[src/rtl/dcache_pkg.sv]
// Shared constants and types for the data-cache store path.
package dcache_pkg;
  localparam logic SZ_4B   = 1'b0;
  localparam logic SZ_8B   = 1'b1;
  localparam int   BLK_LSB = 3;

  typedef struct packed {
    logic        size;
    logic [31:0] addr;
    logic [63:0] data;
  } st_entry_t;

  localparam int ENTRY_W = $bits(st_entry_t);

  // Block index of the last byte touched; the add wraps mod 2^32 on purpose.
  function automatic logic [31-BLK_LSB:0] blk_last(input logic [31:0] addr, input logic size);
    logic [31:0] last_byte;
    last_byte = addr + ((size == SZ_8B) ? 32'd7 : 32'd3);
    return last_byte[31:BLK_LSB];
  endfunction
endpackage

[src/rtl/dstore_buffer_if.sv]
// Store-in, cache-write-out and load-check signals of the store buffer.
interface dstore_buffer_if #(parameter int PTR_W = 2);
  logic             st_valid;
  logic             st_ready;
  logic [31:0]      st_address;
  logic [63:0]      st_data;
  logic             st_size;
  logic             wr_req_valid;
  logic             wr_req_ready;
  logic [31:0]      wr_req_address;
  logic [63:0]      wr_req_data;
  logic             wr_size_out;
  logic [31:0]      ld_chk_address;
  logic             ld_chk_size;
  logic             ld_conflict;
  logic [PTR_W:0]   count;
  logic             empty;

  modport slave (
    input  st_valid, st_address, st_data, st_size, wr_req_ready, ld_chk_address, ld_chk_size,
    output st_ready, wr_req_valid, wr_req_address, wr_req_data, wr_size_out, ld_conflict,
           count, empty
  );

  modport master (
    output st_valid, st_address, st_data, st_size, wr_req_ready, ld_chk_address, ld_chk_size,
    input  st_ready, wr_req_valid, wr_req_address, wr_req_data, wr_size_out, ld_conflict,
           count, empty
  );
endinterface

[src/rtl/dsb_overlap.sv]
// Conservative 8-byte-block overlap test between two (address, size) accesses.
module dsb_overlap import dcache_pkg::*; (
  input  logic [31:0] i_a_addr,
  input  logic        i_a_size,
  input  logic [31:0] i_b_addr,
  input  logic        i_b_size,
  output logic        o_overlap
);
  logic [31-BLK_LSB:0] w_a_first, w_a_last, w_b_first, w_b_last;

  assign w_a_first = i_a_addr[31:BLK_LSB];
  assign w_a_last  = blk_last(i_a_addr, i_a_size);
  assign w_b_first = i_b_addr[31:BLK_LSB];
  assign w_b_last  = blk_last(i_b_addr, i_b_size);

  assign o_overlap = (w_a_first == w_b_first) | (w_a_first == w_b_last) |
                     (w_a_last  == w_b_first) | (w_a_last  == w_b_last);
endmodule

[src/rtl/register.sv]
// Enabled register cell; HAS_RESET=0 builds a storage flop with no reset.
module register #(
  parameter int               WIDTH     = 1,
  parameter logic [WIDTH-1:0] RESET_VAL = '0,
  parameter bit               HAS_RESET = 1'b1
) (
  input  logic             clk,
  input  logic             reset,
  input  logic             i_en,
  input  logic [WIDTH-1:0] i_d,
  output logic [WIDTH-1:0] o_q
);
  logic [WIDTH-1:0] r_q;
  logic             w_unused_reset;

  assign w_unused_reset = reset;
  assign o_q            = r_q;

  generate
    if (HAS_RESET) begin : g_rst
      always_ff @(posedge clk or negedge reset) begin
        if (!reset) begin
          r_q <= RESET_VAL;
        end else if (i_en) begin
          r_q <= i_d;
        end
      end
    end else begin : g_norst
      always_ff @(posedge clk) begin
        if (i_en) begin
          r_q <= i_d;
        end
      end
    end
  endgenerate
endmodule

[src/rtl/dstore_buffer.sv]
// In-order store queue feeding the dcache write port, with load-overlap detection.
module dstore_buffer import dcache_pkg::*; #(
  parameter int DEPTH = 4,
  parameter int PTR_W = 2
) (
  input  logic             clk,
  input  logic             reset,
  dstore_buffer_if.slave   bus
);
  logic [PTR_W-1:0] r_head, r_tail;
  logic [PTR_W:0]   r_count;
  logic [PTR_W:0]   w_count_nxt;
  logic             w_full, w_empty, w_push, w_pop;
  st_entry_t        w_st_entry, w_head_entry;
  st_entry_t        w_entry_q [DEPTH];
  logic [DEPTH-1:0] w_occ;
  logic [DEPTH:0]   w_hit;

  assign w_full  = (r_count == (PTR_W+1)'(DEPTH));
  assign w_empty = (r_count == '0);
  assign w_push  = bus.st_valid & ~w_full;
  assign w_pop   = ~w_empty & bus.wr_req_ready;

  assign w_count_nxt = r_count + {{PTR_W{1'b0}}, w_push} - {{PTR_W{1'b0}}, w_pop};

  assign w_st_entry.size = bus.st_size;
  assign w_st_entry.addr = bus.st_address;
  assign w_st_entry.data = bus.st_data;

  register #(.WIDTH(PTR_W)) u_head (
    .clk(clk), .reset(reset), .i_en(w_pop), .i_d(r_head + PTR_W'(1)), .o_q(r_head)
  );

  register #(.WIDTH(PTR_W)) u_tail (
    .clk(clk), .reset(reset), .i_en(w_push), .i_d(r_tail + PTR_W'(1)), .o_q(r_tail)
  );

  register #(.WIDTH(PTR_W+1)) u_count (
    .clk(clk), .reset(reset), .i_en(1'b1), .i_d(w_count_nxt), .o_q(r_count)
  );

  // An entry is occupied when its distance from head is below the count.
  for (genvar i = 0; i < DEPTH; i++) begin : g_entry
    logic [PTR_W-1:0] w_rel;

    register #(.WIDTH(ENTRY_W), .HAS_RESET(1'b0)) u_entry (
      .clk(clk), .reset(reset), .i_en(w_push && (r_tail == PTR_W'(i))),
      .i_d(w_st_entry), .o_q(w_entry_q[i])
    );

    assign w_rel    = PTR_W'(i) - r_head;
    assign w_occ[i] = ({1'b0, w_rel} < r_count);

    dsb_overlap u_ovl (
      .i_a_addr(bus.ld_chk_address), .i_a_size(bus.ld_chk_size),
      .i_b_addr(w_entry_q[i].addr),  .i_b_size(w_entry_q[i].size),
      .o_overlap(w_hit[i])
    );
  end

  dsb_overlap u_ovl_in (
    .i_a_addr(bus.ld_chk_address), .i_a_size(bus.ld_chk_size),
    .i_b_addr(bus.st_address),     .i_b_size(bus.st_size),
    .o_overlap(w_hit[DEPTH])
  );

  assign bus.ld_conflict = |(w_hit & {w_push, w_occ});

  // Storage is never cleared, so the head view is forced to zero while empty.
  assign w_head_entry       = w_entry_q[r_head];
  assign bus.wr_req_valid   = ~w_empty;
  assign bus.wr_req_address = w_empty ? '0 : w_head_entry.addr;
  assign bus.wr_req_data    = w_empty ? '0 : w_head_entry.data;
  assign bus.wr_size_out    = w_empty ? SZ_4B : w_head_entry.size;
  assign bus.st_ready       = ~w_full;
  assign bus.empty          = w_empty;
  assign bus.count          = r_count;
endmodule
[src/flat_wrapper.sv]
// flat-port wrapper written by rule: the top's interface ports become plain ports
module dstore_buffer_flat import dcache_pkg::*;
#(
  parameter int DEPTH = 4,
  parameter int PTR_W = 2
)
  (clk, reset, bus_st_valid, bus_st_address, bus_st_data, bus_st_size, bus_wr_req_ready, bus_ld_chk_address, bus_ld_chk_size, bus_st_ready, bus_wr_req_valid, bus_wr_req_address, bus_wr_req_data, bus_wr_size_out, bus_ld_conflict, bus_count, bus_empty);
  dstore_buffer_if #(.PTR_W(PTR_W)) bus_i ();
  input  logic clk;
  input  logic reset;
  input wire logic [$bits(bus_i.st_valid)-1:0] bus_st_valid;
  input wire logic [$bits(bus_i.st_address)-1:0] bus_st_address;
  input wire logic [$bits(bus_i.st_data)-1:0] bus_st_data;
  input wire logic [$bits(bus_i.st_size)-1:0] bus_st_size;
  input wire logic [$bits(bus_i.wr_req_ready)-1:0] bus_wr_req_ready;
  input wire logic [$bits(bus_i.ld_chk_address)-1:0] bus_ld_chk_address;
  input wire logic [$bits(bus_i.ld_chk_size)-1:0] bus_ld_chk_size;
  output wire logic [$bits(bus_i.st_ready)-1:0] bus_st_ready;
  output wire logic [$bits(bus_i.wr_req_valid)-1:0] bus_wr_req_valid;
  output wire logic [$bits(bus_i.wr_req_address)-1:0] bus_wr_req_address;
  output wire logic [$bits(bus_i.wr_req_data)-1:0] bus_wr_req_data;
  output wire logic [$bits(bus_i.wr_size_out)-1:0] bus_wr_size_out;
  output wire logic [$bits(bus_i.ld_conflict)-1:0] bus_ld_conflict;
  output wire logic [$bits(bus_i.count)-1:0] bus_count;
  output wire logic [$bits(bus_i.empty)-1:0] bus_empty;
  assign bus_i.st_valid = bus_st_valid;
  assign bus_i.st_address = bus_st_address;
  assign bus_i.st_data = bus_st_data;
  assign bus_i.st_size = bus_st_size;
  assign bus_i.wr_req_ready = bus_wr_req_ready;
  assign bus_i.ld_chk_address = bus_ld_chk_address;
  assign bus_i.ld_chk_size = bus_ld_chk_size;
  assign bus_st_ready = bus_i.st_ready;
  assign bus_wr_req_valid = bus_i.wr_req_valid;
  assign bus_wr_req_address = bus_i.wr_req_address;
  assign bus_wr_req_data = bus_i.wr_req_data;
  assign bus_wr_size_out = bus_i.wr_size_out;
  assign bus_ld_conflict = bus_i.ld_conflict;
  assign bus_count = bus_i.count;
  assign bus_empty = bus_i.empty;
  dstore_buffer #(.DEPTH(DEPTH), .PTR_W(PTR_W)) u_core (.clk(clk), .reset(reset), .bus(bus_i));
endmodule
[config.mk]
export PLATFORM = ihp-sg13g2
export DESIGN_NAME = dstore_buffer_flat
export DESIGN_NICKNAME = d
export VERILOG_FILES = /design/src/rtl/dcache_pkg.sv /design/src/rtl/dstore_buffer_if.sv /design/src/rtl/dsb_overlap.sv /design/src/rtl/register.sv /design/src/rtl/dstore_buffer.sv /design/src/flat_wrapper.sv
export SDC_FILE = /design/constraint.sdc
export NUM_CORES = 1
export LEC_CHECK = 0
export ABC_AREA = 1
export BUFFER_PORTS_ARGS = -buffer_cell sg13g2_buf_2
export CAP_MARGIN = 0
export CORE_MARGIN = 20
export CORE_UTILIZATION = 35
export DETAILED_ROUTE_END_ITERATION = 16
export HOLD_SLACK_MARGIN = 0.02
export REMOVE_ABC_BUFFERS = 1
export SETUP_SLACK_MARGIN = 0.02
export SYNTH_ARGS = -nofsm -noshare
export SYNTH_HDL_FRONTEND = slang
export SYNTH_SLANG_ARGS = --single-unit
[constraint.sdc]
create_clock -name clk -period 3.44 [get_ports clk]
set_input_delay 0.172 -clock clk [delete_from_list [all_inputs] [get_ports clk]]
set_output_delay 0.172 -clock clk [all_outputs]
set_load 0.01 [all_outputs]
==> results.tsv, run 1 <==
metric	value	unit
status	finished, final reports clean	
PortBufs	237	
CTS Sinks	395	
most frequent cells in the layout	nand2_1, o21ai_1, tiehi	
Tap Count	0	
Netlist cell types	32	
core area	0.1283	sq mm
Yosys reg bits	395	
std cell rows	94	
sw frac	33.80	%
Ant. Diodes	0	
dpl cells	3927	
Die H	401.5	um
P per Cell Area	416.3	mW/mm^2
worst r2r dst	u_core.g_entry[3].u_entry.o_q[3]	
Final Setup Violations	0	
Worst Tran Pin Value	0.7000	ns
vias per cell	5.829	
initial cell density of the core	35.67	%
Yosys warnings	1	
final-report hold violation count	0	
Worst Path Max Fanout	4	
RSZ-0062 raised after global routing	true	
share of post-route cells with drive strength above 1	10.80	%
Compound-Gate Fraction of Synth Area	16.46	%
post-layout min period	3.383	ns
Avg Cell Area, Syn	13.60	sq um
Post-DP HPWL	95.05	mm
combinational family with the most area after synthesis	simple AND/OR/NAND/NOR gates	
via count of the first global-routing pass	23690	
Root Buffer	buf_16	
Simple-Gate Fraction of Synth Area	21.16	%
crit path DAT	3.21	ns
htree depth	3	
post-route setup slack	0.05686	ns
Total GRT Usage	9.264	%
R2R Path Start	u_core.u_count.o_q[1]	
CTS tree	done	
max frequency	295.6	MHz
flop2flop setup slack	1.11	ns
Cells after Synth	3363	
first-pass GRT wire length	172.9	mm
crit end category	output port	
DR WL/cell	28.84	um
Final ANT Viol Nets	0	
total net switching power	7.593	mW
Power Total	22.46	mW
DRC Markers	0	
Area Growth Syn to Fin	17.96	%
via count	23740	
Final Util	42.07	%
worst skew pair latency	0.29	ns
Layout Nets	4202	
Die W	401.5	um
Clock transition at path regs	0.03	ns
maximum vdd drop	16.09	mV
logic gate share of total power	35.1	%
Pleak	4878	nW
WHS	0.1195	ns
GPL Wtd Cong	0.5260	
multi-input logic area	0.02212	sq mm
TritonCTS Buffers	59	
antenna violations before repair	0	
worst slack, placed	-0.01001	ns
max-fanout violation count	0	
IO Count	238	
detailed router's first-iteration violation count	1301	
Clock power frac	18.9	%
mux share of post-synthesis cell area	0	%
fin crit share	98.35	%
total gr overflow	0	
Final Max Tran Viols	0	
DR pass1 iterations	5	
critical path class	reg2out	
die area	0.1612	sq mm
fillers	8098	
most common cell after layout, fill and taps aside	nand2_1	
WP data required	3.27	ns
Flop pwr share	46.0	%
hold crit path type	in2async	
post-synthesis xor/xnor area fraction	10.50	%
Max-Cap Viols	0	
internal power	14.86	mW
Relative slew margins	72.08	%
startpoint types	flop	
sequential share of the synthesized area	42.30	%
CTS Hold Bufs	0	
Reg area	0.01937	sq mm
Reg2Reg Depth	9	
largest net degree at the start of global routing	9	
final WL	117.5	mm
Clock Tree Buf Depth	3	
clk_skew	0.009693	ns
Cell Area, Synth	0.04574	sq mm
fin cells	4073	
cells in the mapped netlist:
library cell | number | area (sq um)
o21ai_1 | 531 | 4817
nand2_2 | 13 | 141.5
and2_1 | 1 | 9.072
a221oi_1 | 93 | 1350
a22oi_1 | 1 | 10.85
inv_1 | 336 | 1829
xnor2_1 | 283 | 4108
nor3_1 | 39 | 353.8
buf_1 | 300 | 2177
nor4_2 | 1 | 21.77
dfrbpq_1 | 395 | 19350
xor2_1 | 48 | 696.7
nand2b_1 | 9 | 81.65
tiehi | 1 | 7.258
nand3_1 | 98 | 889.1
nor4_1 | 15 | 163.3
buf_8 | 4 | 94.35
or2_2 | 2 | 21.77
a21oi_1 | 139 | 1261
nand4_1 | 57 | 620.5
nor3_2 | 25 | 408.2
nor2b_1 | 24 | 217.7
nor2_1 | 176 | 1277
buf_4 | 10 | 145.2
buf_2 | 14 | 127.0
a21oi_2 | 1 | 14.52
nor2b_2 | 5 | 63.50
nand3b_1 | 5 | 63.50
a21o_1 | 6 | 76.20
nand2_1 | 721 | 5233
nor2_2 | 9 | 97.98
and4_1 | 1 | 14.52
power groups by stage:
| stage | Combinational [mW] | Sequential (mW) | Clock (mW) |
|---|---|---|---|
| 4_1_cts | 7.93 | 10.3 | 4.28 |
| 2_1_floorplan | 5.15 | 9.98 | 0 |
| 6_report | 7.90 | 10.3 | 4.24 |
| 5_1_grt | 8.87 | 10.5 | 4.45 |
| 3_5_place_dp | 7.87 | 10.3 | 0 |
| 3_3_place_gp | 7.77 | 10.3 | 0 |
cell type report:
type,instances,area share [%]
flip-flops and latches,395,35.89
tie cells,388,5.219
inverters,336,3.406
repair buffers,585,8.941
multi-input cells,2303,40.99
clock buffers,66,5.548
per-stage QoR:
stage,setup TNS [ns],cell area [sq um]
detailed placement,-0.01001,50200
global placement,0,50200
CTS,0,53580
floorplan,-734.44,46010
finish,0,53960
global route,-0.2226,53960
critical path, cell delays in order (launching register included):
cell      delay, ns
dfrbpq_2       0.21
inv_4          0.03
nand2_2        0.04
nand4_1        0.11
buf_2          0.12
nor3_2         0.14
nand4_1        0.21
nor3_2         0.15
nand4_1        0.12
buf_2          0.12
nor3_2         0.14
nand4_1        0.12
buf_2          0.11
nor3_2         0.13
nand3_1        0.10
buf_4          0.11
buf_8          0.07
nor4_2         0.22
xnor2_1        0.14
nand3_1        0.11
nor3_2         0.11
nor2_1         0.05
nor2b_1        0.07
nor3_2         0.05
nand2_2        0.05
buf_2          0.09
metal layers:
metal	GRT usage [%]	wire length, um	up-vias
Metal4	0.1746	4608	15
Metal5	0	97	-
Metal2	20.50	55350	10850
Metal1	-	-	12210
Metal3	16.69	57400	665
logic make-up (layout without fill, tap and decap cells):
logic type	Yosys count	count (layout)
other	1	388
xor gates and xnor gates	331	331
buffers and inverters	664	987
AOI/OAI and AO/OA	771	771
DFF	395	395
and+or+nand+nor	1201	1201
how the worst max path moves through the flow:
stage                            to                               from  cells after the start
global placement    bus_ld_conflict  u_core.g_entry[0].u_entry.o_q[96]                     22
CTS                 bus_ld_conflict  u_core.g_entry[0].u_entry.o_q[96]                     26
floorplan           bus_ld_conflict               u_core.u_head.o_q[1]                      8
global route        bus_ld_conflict  u_core.g_entry[0].u_entry.o_q[96]                     25
finish              bus_ld_conflict  u_core.g_entry[0].u_entry.o_q[96]                     25
detailed placement  bus_ld_conflict                        bus_st_size                     25
repair_timing:
item | 4_1_cts | 5_1_grt
setup endpoints to repair | 1 | 1
pin swaps | 25 | 42
setup buffers | 48 | 33
gates resized for setup | 3 | 38
flip-flops by register name, summed over array words and instances (netlist names):
name	flops
u_core.u_head.o_q	2
u_core.u_tail.o_q	2
u_core.u_count.o_q	3
u_core.g_entry.u_entry.o_q	388
Note: power is estimated with default switching activity, not from simulation.
==> run 2, diff against run 1 <==
Settings changed: SYNTH_HIERARCHICAL set to 1.
==> run 2 against run 1 <==
  * Maximum frequency down 0.92%
  * First-iteration DRC count down 3.6%
  * Clock-buffer cell count unchanged
  * Worst setup slack worse by 0.032 ns
  * Sequential share of layout area down 3.6 points
  * Wire length up 1.4%
  * Clock skew down 0.0019 ns
  * Non-clock buffer count up 101
  * Synthesized cell count up 13%
  * Final cell count up 17%
  * Global-route usage down 0.70 points
  * Via count up 10%
  * Critical path type is now in2out
  * Critical endpoint unchanged
  * Largest cell class unchanged
==> results.tsv, run 2 <==
metric	value	unit	change
die area	0.1761	sq mm	was 0.1612 sq mm
vias per cell	5.478		was 5.829
Yosys warnings	16		was 1
Metal4 Use GR	0.1889	%	was 0.1746%
most common cell after layout, fill and taps aside	nand2_1		unchanged
Post-DP HPWL	95.26	mm	was 95.05 mm
final WL	119.1	mm	was 117.5 mm
Yosys reg bits	395		unchanged
Reg area	0.01937	sq mm	about the same
max frequency	292.9	MHz	was 295.6 MHz
TritonCTS Buffers	59		unchanged
via count	26140		was 23740
P per Cell Area	379.8	mW/mm^2	was 416.3 mW/mm^2
Relative slew margins	65.43	%	was 72.08%
Synth top cells by count	nand2_1, dfrbpq_1, nand3_1		was nand2_1, o21ai_1, dfrbpq_1
Reg2Reg Depth	9		unchanged
Netlist cell types	30		was 32
fin crit share	99.26	%	was 98.35%
status	finished, final reports clean		unchanged
detailed router's first-iteration violation count	1254		was 1301
Die W	419.6	um	was 401.5 um
std cell rows	99		was 94
Die H	419.6	um	was 401.5 um
multi-input logic area	0.02733	sq mm	was 0.02212 sq mm
R2R Path Start	u_core/u_count/o_q[0]		was u_core.u_count.o_q[1]
Worst Path Max Fanout	7		was 4
sequential share of the synthesized area	38.37	%	was 42.30%
Max-Cap Viols	0		unchanged
DR pass1 iterations	5		unchanged
prevailing post-synth register cell	dfrbpq_1		unchanged
Cells after Synth	3785		was 3363
count leader, synth	nand2_1		unchanged
crit end category	output port		unchanged
WHS	0.08501	ns	was 0.1195 ns
global-route Metal2 utilization	21.40	%	was 20.50%
via count of the first global-routing pass	25520		was 23690
Layout Nets	4900		was 4202
global-route Metal3 utilization	13.46	%	was 16.69%
startpoint types	input port		was flop
Final Setup Violations	0		unchanged
maximum vdd drop	11.75	mV	was 16.09 mV
Clock transition at path regs	0.02	ns	was 0.03 ns
top cell type's share of synthesized area	38.37	%	was 42.30%
hold path depth	3		
Root Buffer	buf_16		unchanged
critical path class	in2out		was reg2out
CTS Sinks	395		unchanged
core area	0.1419	sq mm	was 0.1283 sq mm
TNS Setup	0	ns	unchanged
worst skew pair latency	0.30	ns	was 0.29 ns
max-fanout violation count	0		unchanged
DRC Markers	0		unchanged
max reg flops	388		unchanged
Post-DP Area	0.05519	sq mm	was 0.05020 sq mm
Area Growth Syn to Fin	19.08	%	was 17.96%
Worst Tran Pin Value	0.8669	ns	was 0.7000 ns
Total GRT Usage	8.567	%	was 9.264%
design area	0.06005	sq mm	was 0.05396 sq mm
Final Max Tran Viols	0		unchanged
GRT busiest layer	Metal2		unchanged
hold crit path type	in2reg		was in2async
antenna violations before repair	0		unchanged
Clock Tree Buf Depth	3		unchanged
WP data required	3.27	ns	about the same
PortBufs	237		unchanged
initial cell density of the core	35.54	%	was 35.67%
DR WL/cell	24.97	um	was 28.84 um
final-report hold violation count	0		unchanged
Ant. Diodes	0		unchanged
CTS tree	done		unchanged
htree depth	3		unchanged
fillers	9007		was 8098
total gr overflow	0		unchanged
largest net degree at the start of global routing	9		unchanged
Avg Cell Area, Syn	13.32	sq um	was 13.60 sq um
IO Count	238		unchanged
RSZ-0062 raised after global routing	true		unchanged
HP Start	bus_st_data[50]		
Cell Area, Synth	0.05043	sq mm	was 0.04574 sq mm
share of post-route cells with drive strength above 1	13.71	%	was 10.80%
post-layout min period	3.415	ns	was 3.383 ns
Synth area leaders	dfrbpq_1, nand2_1, xnor2_1		was dfrbpq_1, nand2_1, o21ai_1
crit path DAT	3.24	ns	was 3.21 ns
Pleak	5380	nW	was 4878 nW
most frequent cells in the layout	nand2_1, tiehi, dfrbpq_1		was nand2_1, o21ai_1, tiehi
GPL Wtd Cong	0.5119		was 0.5260
first-pass GRT wire length	179.6	mm	was 172.9 mm
Final ANT Viol Nets	0		unchanged
clk_skew	0.007805	ns	was 0.009693 ns
Tap Count	0		unchanged
Yosys top cell by area	dfrbpq_1		unchanged
crit path from	bus_ld_chk_size		was u_core.g_entry[0].u_entry.o_q[96]
run 2: area by class of cell:
class	count	area share [%]
Tie cell	392	4.737
Clock buffer	66	4.985
Timing Repair Buffer	686	10.31
Sequential cell	395	32.25
Multi-Input combinational cell	3003	45.51
Inverter	229	2.215
run 2: layer usage:
layer / share of wire, % / wire length, um / vias up
Metal1: - / - / 13930
Metal5: 0.029 / 35 / -
Metal3: 43 / 51210 / 614
Metal4: 3.7 / 4422 / 6
Metal2: 53 / 63440 / 11590
run 2: logic make-up after synthesis:
family / Yosys count / synth area share [%]
other: 5 / 0.07196
DFF: 395 / 38.37
AOI/OAI and AO/OA: 308 / 5.955
xor gates and xnor gates: 295 / 8.491
and+or+nand+nor: 2400 / 39.70
buffers and inverters: 382 / 7.412
run 2: worst max-delay path, stage by stage:
cell     delay [ns]
buf_2          0.10
nand2_2        0.06
a21oi_2        0.14
nand3_1        0.14
nor2_2         0.10
nand3_1        0.18
nor3_2         0.14
nand3_1        0.14
nor2b_2        0.10
nand3_1        0.14
nor3_2         0.16
nand3_1        0.15
nor3_2         0.18
nand4_1        0.22
nor3_2         0.18
nand2_1        0.08
nand2_1        0.04
nand2_1        0.05
nand3_1        0.05
nor2b_1        0.04
nor2b_1        0.07
nand2_2        0.09
a22oi_1        0.13
nand3_1        0.23
buf_2          0.15
run 2: final timing paths:
check	end	slack, ns
max	bus_ld_conflict	0.03
min	u_core/g_entry[1].u_entry/o_q[50]	0.09
max reg2reg	u_core/g_entry[2].u_entry/o_q[69]	1.13
min reg2reg	u_core/g_entry[2].u_entry/o_q[11]	0.28
max in group asynchronous	u_core/u_tail/o_q[1]	3.29
min in group asynchronous	u_core/u_count/o_q[0]	0.13
run 2: metrics by stage:
stage / instances / power (mW) / util [%] / worst slack [ns]
5_1_grt: 4771 / 24.20 / 42.32 / -0.2239
2_1_floorplan: 4019 / 15.62 / - / -1.898
3_3_place_gp: 4542 / 18.38 / 38.89 / -0.09319
4_1_cts: 4726 / 22.90 / 42.05 / 0.02224
3_5_place_dp: 4542 / 18.55 / 38.89 / -0.1139
6_report: 4771 / 22.81 / 42.32 / 0.02533
run 2: repair_timing:
| item | in CTS | in global routing |
|---|---|---|
| endpoints found under the setup margin | 1 | 1 |
| hold endpoints to repair | 169 | 2 |
| setup buffers | 54 | 43 |
| hold buffers | 64 | 2 |
| pin swaps | 32 | 41 |
| resized for setup | 12 | 7 |
run 2: report_power, final:
part / total [mW] / switching [mW] / internal, mW
registers: 10.3 / 1.13 / 9.13
logic: 8.29 / 4.88 / 3.41
clock network: 4.25 / 1.46 / 2.78
total: 22.8 / 7.48 / 15.3
==> run 3, diff against run 2 <==
Settings changed: BUFFER_PORTS_ARGS -buffer_cell sg13g2_buf_2 to -buffer_cell sg13g2_buf_1, CTS_BUF_LIST set to sg13g2_buf_8.
==> run 3 against run 2 <==
  * Register-to-register slack improved by 0.10 ns
  * Worst hold slack worse by 0.020 ns
  * Final area shrank 3.0%
  * Largest cell class unchanged
==> results.tsv, run 3 (synthesized netlist as in run 2, its figures left out) <==
metric	value	unit	change
Power Total	21.01	mW	was 22.81 mW
logic gate share of total power	38.7	%	was 36.3%
DR WL/cell	24.92	um	was 24.97 um
Die W	419.6	um	unchanged
Pleak	5422	nW	was 5380 nW
via count of the first global-routing pass	25710		was 25520
final WL	119.6	mm	was 119.1 mm
htree depth	3		unchanged
P per Cell Area	360.7	mW/mm^2	was 379.8 mW/mm^2
detailed router's first-iteration violation count	1306		was 1254
CP delay by family, top	simple AND/OR/NAND/NOR gates		unchanged
CTS Sinks	395		unchanged
vias per cell	5.477		was 5.478
Clock Tree Buf Depth	3		unchanged
TritonCTS Buffers	59		unchanged
DR pass1 iterations	5		unchanged
Worst Path Max Fanout	8		was 7
antenna violations before repair	1		was 0
maximum vdd drop	15.54	mV	was 11.75 mV
Die H	419.6	um	unchanged
CTS tree	done		unchanged
sw frac	34.65	%	was 32.80%
Layout Nets	4928		was 4900
Area Growth Syn to Fin	15.52	%	was 19.08%
Max-Cap Viols	0		unchanged
max frequency	304.9	MHz	was 292.9 MHz
CP peak stage delay	0.19	ns	was 0.23 ns
Clock power frac	12.6	%	was 18.7%
core area	0.1419	sq mm	unchanged
worst skew pair latency	0.34	ns	was 0.30 ns
hold crit path type	in2reg		unchanged
final-report hold violation count	0		unchanged
Worst Tran Pin Value	0.6432	ns	was 0.8669 ns
buffers and inverters on the worst path	3		was 2
Relative slew margins	74.35	%	was 65.43%
post-layout min period	3.280	ns	was 3.415 ns
critical path class	in2out		unchanged
WP data required	3.27	ns	about the same
Worst path slowest cell	nor3_2		was nand3_1
status	finished, final reports clean		unchanged
crit path DAT	3.11	ns	was 3.24 ns
dpl cells	4557		was 4542
Final Setup Violations	0		unchanged
most frequent cells in the layout	nand2_1, buf_1, tiehi		was nand2_1, tiehi, dfrbpq_1
most used cell, CP	nand3_1		unchanged
Total GRT Usage	8.604	%	was 8.567%
total gr overflow	0		unchanged
IO Count	238		unchanged
GPL Wtd Cong	0.5125		was 0.5119
clk_skew	0.01737	ns	was 0.007805 ns
fin crit share	95.35	%	was 99.26%
DRC Markers	0		unchanged
Clock transition at path regs	0.03	ns	was 0.02 ns
internal power	13.73	mW	was 15.32 mW
initial cell density of the core	35.54	%	unchanged
Post-DP HPWL	96.68	mm	was 95.26 mm
max-fanout violation count	0		unchanged
first-pass GRT wire length	180.4	mm	was 179.6 mm
Tap Count	0		unchanged
die area	0.1761	sq mm	unchanged
PortBufs	237		unchanged
most common cell after layout, fill and taps aside	nand2_1		unchanged
largest net degree at the start of global routing	9		unchanged
fin cells	4802		was 4771
startpoint types	input port		unchanged
max reg flops	388		unchanged
share of post-route cells with drive strength above 1	9.225	%	was 13.71%
crit end category	output port		unchanged
via count	26300		was 26140
RSZ-0062 raised after global routing	true		unchanged
Root Buffer	buf_8		was buf_16
std cell rows	99		unchanged
Final ANT Viol Nets	0		unchanged
Final Max Tran Viols	0		unchanged
Flop pwr share	48.8	%	was 45.0%
Ant. Diodes	0		unchanged
total net switching power	7.281	mW	was 7.481 mW
[run 3: final timing paths]
path	cells past startpoint	to	slack [ns]	start
max	26	bus_ld_conflict	0.16	bus_ld_chk_address[2]
min in group asynchronous	1	u_core/u_count/o_q[2]	0.17	reset
max reg2reg	10	u_core/g_entry[0].u_entry/o_q[66]	1.23	u_core/u_count/o_q[0]
min reg2reg	2	u_core/g_entry[2].u_entry/o_q[49]	0.28	u_core/g_entry[2].u_entry/o_q[49]
min	3	u_core/g_entry[1].u_entry/o_q[48]	0.07	bus_st_data[48]
max in group asynchronous	1	u_core/u_head/o_q[0]	3.25	reset
[run 3: metal layers]
| metal | up-vias | track usage, % | routed length (um) |
|---|---|---|---|
| Metal1 | 14000 | - | - |
| Metal2 | 11650 | 21.10 | 62750 |
| Metal3 | 650 | 13.89 | 52250 |
| Metal4 | 4 | 0.1180 | 4601 |
| Metal5 | - | 0 | 51 |
[run 3: metrics by stage]
| step | setup TNS, ns | util (%) | hold slack, ns | cell area, sq um | setup WS, ns |
|---|---|---|---|---|---|
| floorplan | -596.64 | - | 0.2632 | 50830 | -1.898 |
| finish | 0 | 41.05 | 0.06505 | 58260 | 0.1601 |
| detailed placement | -0.06672 | 38.65 | 0.2759 | 54840 | -0.06672 |
| global route | -0.1665 | 41.05 | 0.02278 | 58260 | -0.1665 |
| CTS | 0 | 40.50 | 0.02103 | 57470 | 0.02208 |
| global placement | -0.007733 | 38.65 | 0.2725 | 54840 | -0.007733 |
[run 3: timing repair]
action	4_1_cts	5_1_grt
gates resized for setup	1	38
hold buffers	46	1
gates cloned	0	0
pin swaps	22	60
setup buffers	41	89
endpoints found under the hold margin	129	3
setup endpoints to repair	1	1
[run 3: power by group through the flow]
stage          Clock, mW  Combinational, mW  Sequential, mW
2_1_floorplan          0               5.56            10.1
3_3_place_gp           0               7.94            10.2
3_5_place_dp           0               8.06            10.3
4_1_cts             2.66               8.13            10.2
5_1_grt             2.85               9.17            10.4
6_report            2.65               8.12            10.2
[run 3: tightest hold or removal path, stage by stage]
cell	delay, ns
buf_1	0.09
nand2_1	0.05
nand2_1	0.04
[run 3: area by class of cell]
cell class / instances / area [sq um]
Multi-Input combinational cell: 3003 / 27380
Inverter: 229 / 1330
Fill cell: 9189 / 83650
Sequential cell: 395 / 19380
Tie cell: 392 / 2845
Clock buffer: 65 / 1533
Clock inverter: 4 / 23.59
Timing Repair Buffer: 714 / 5772
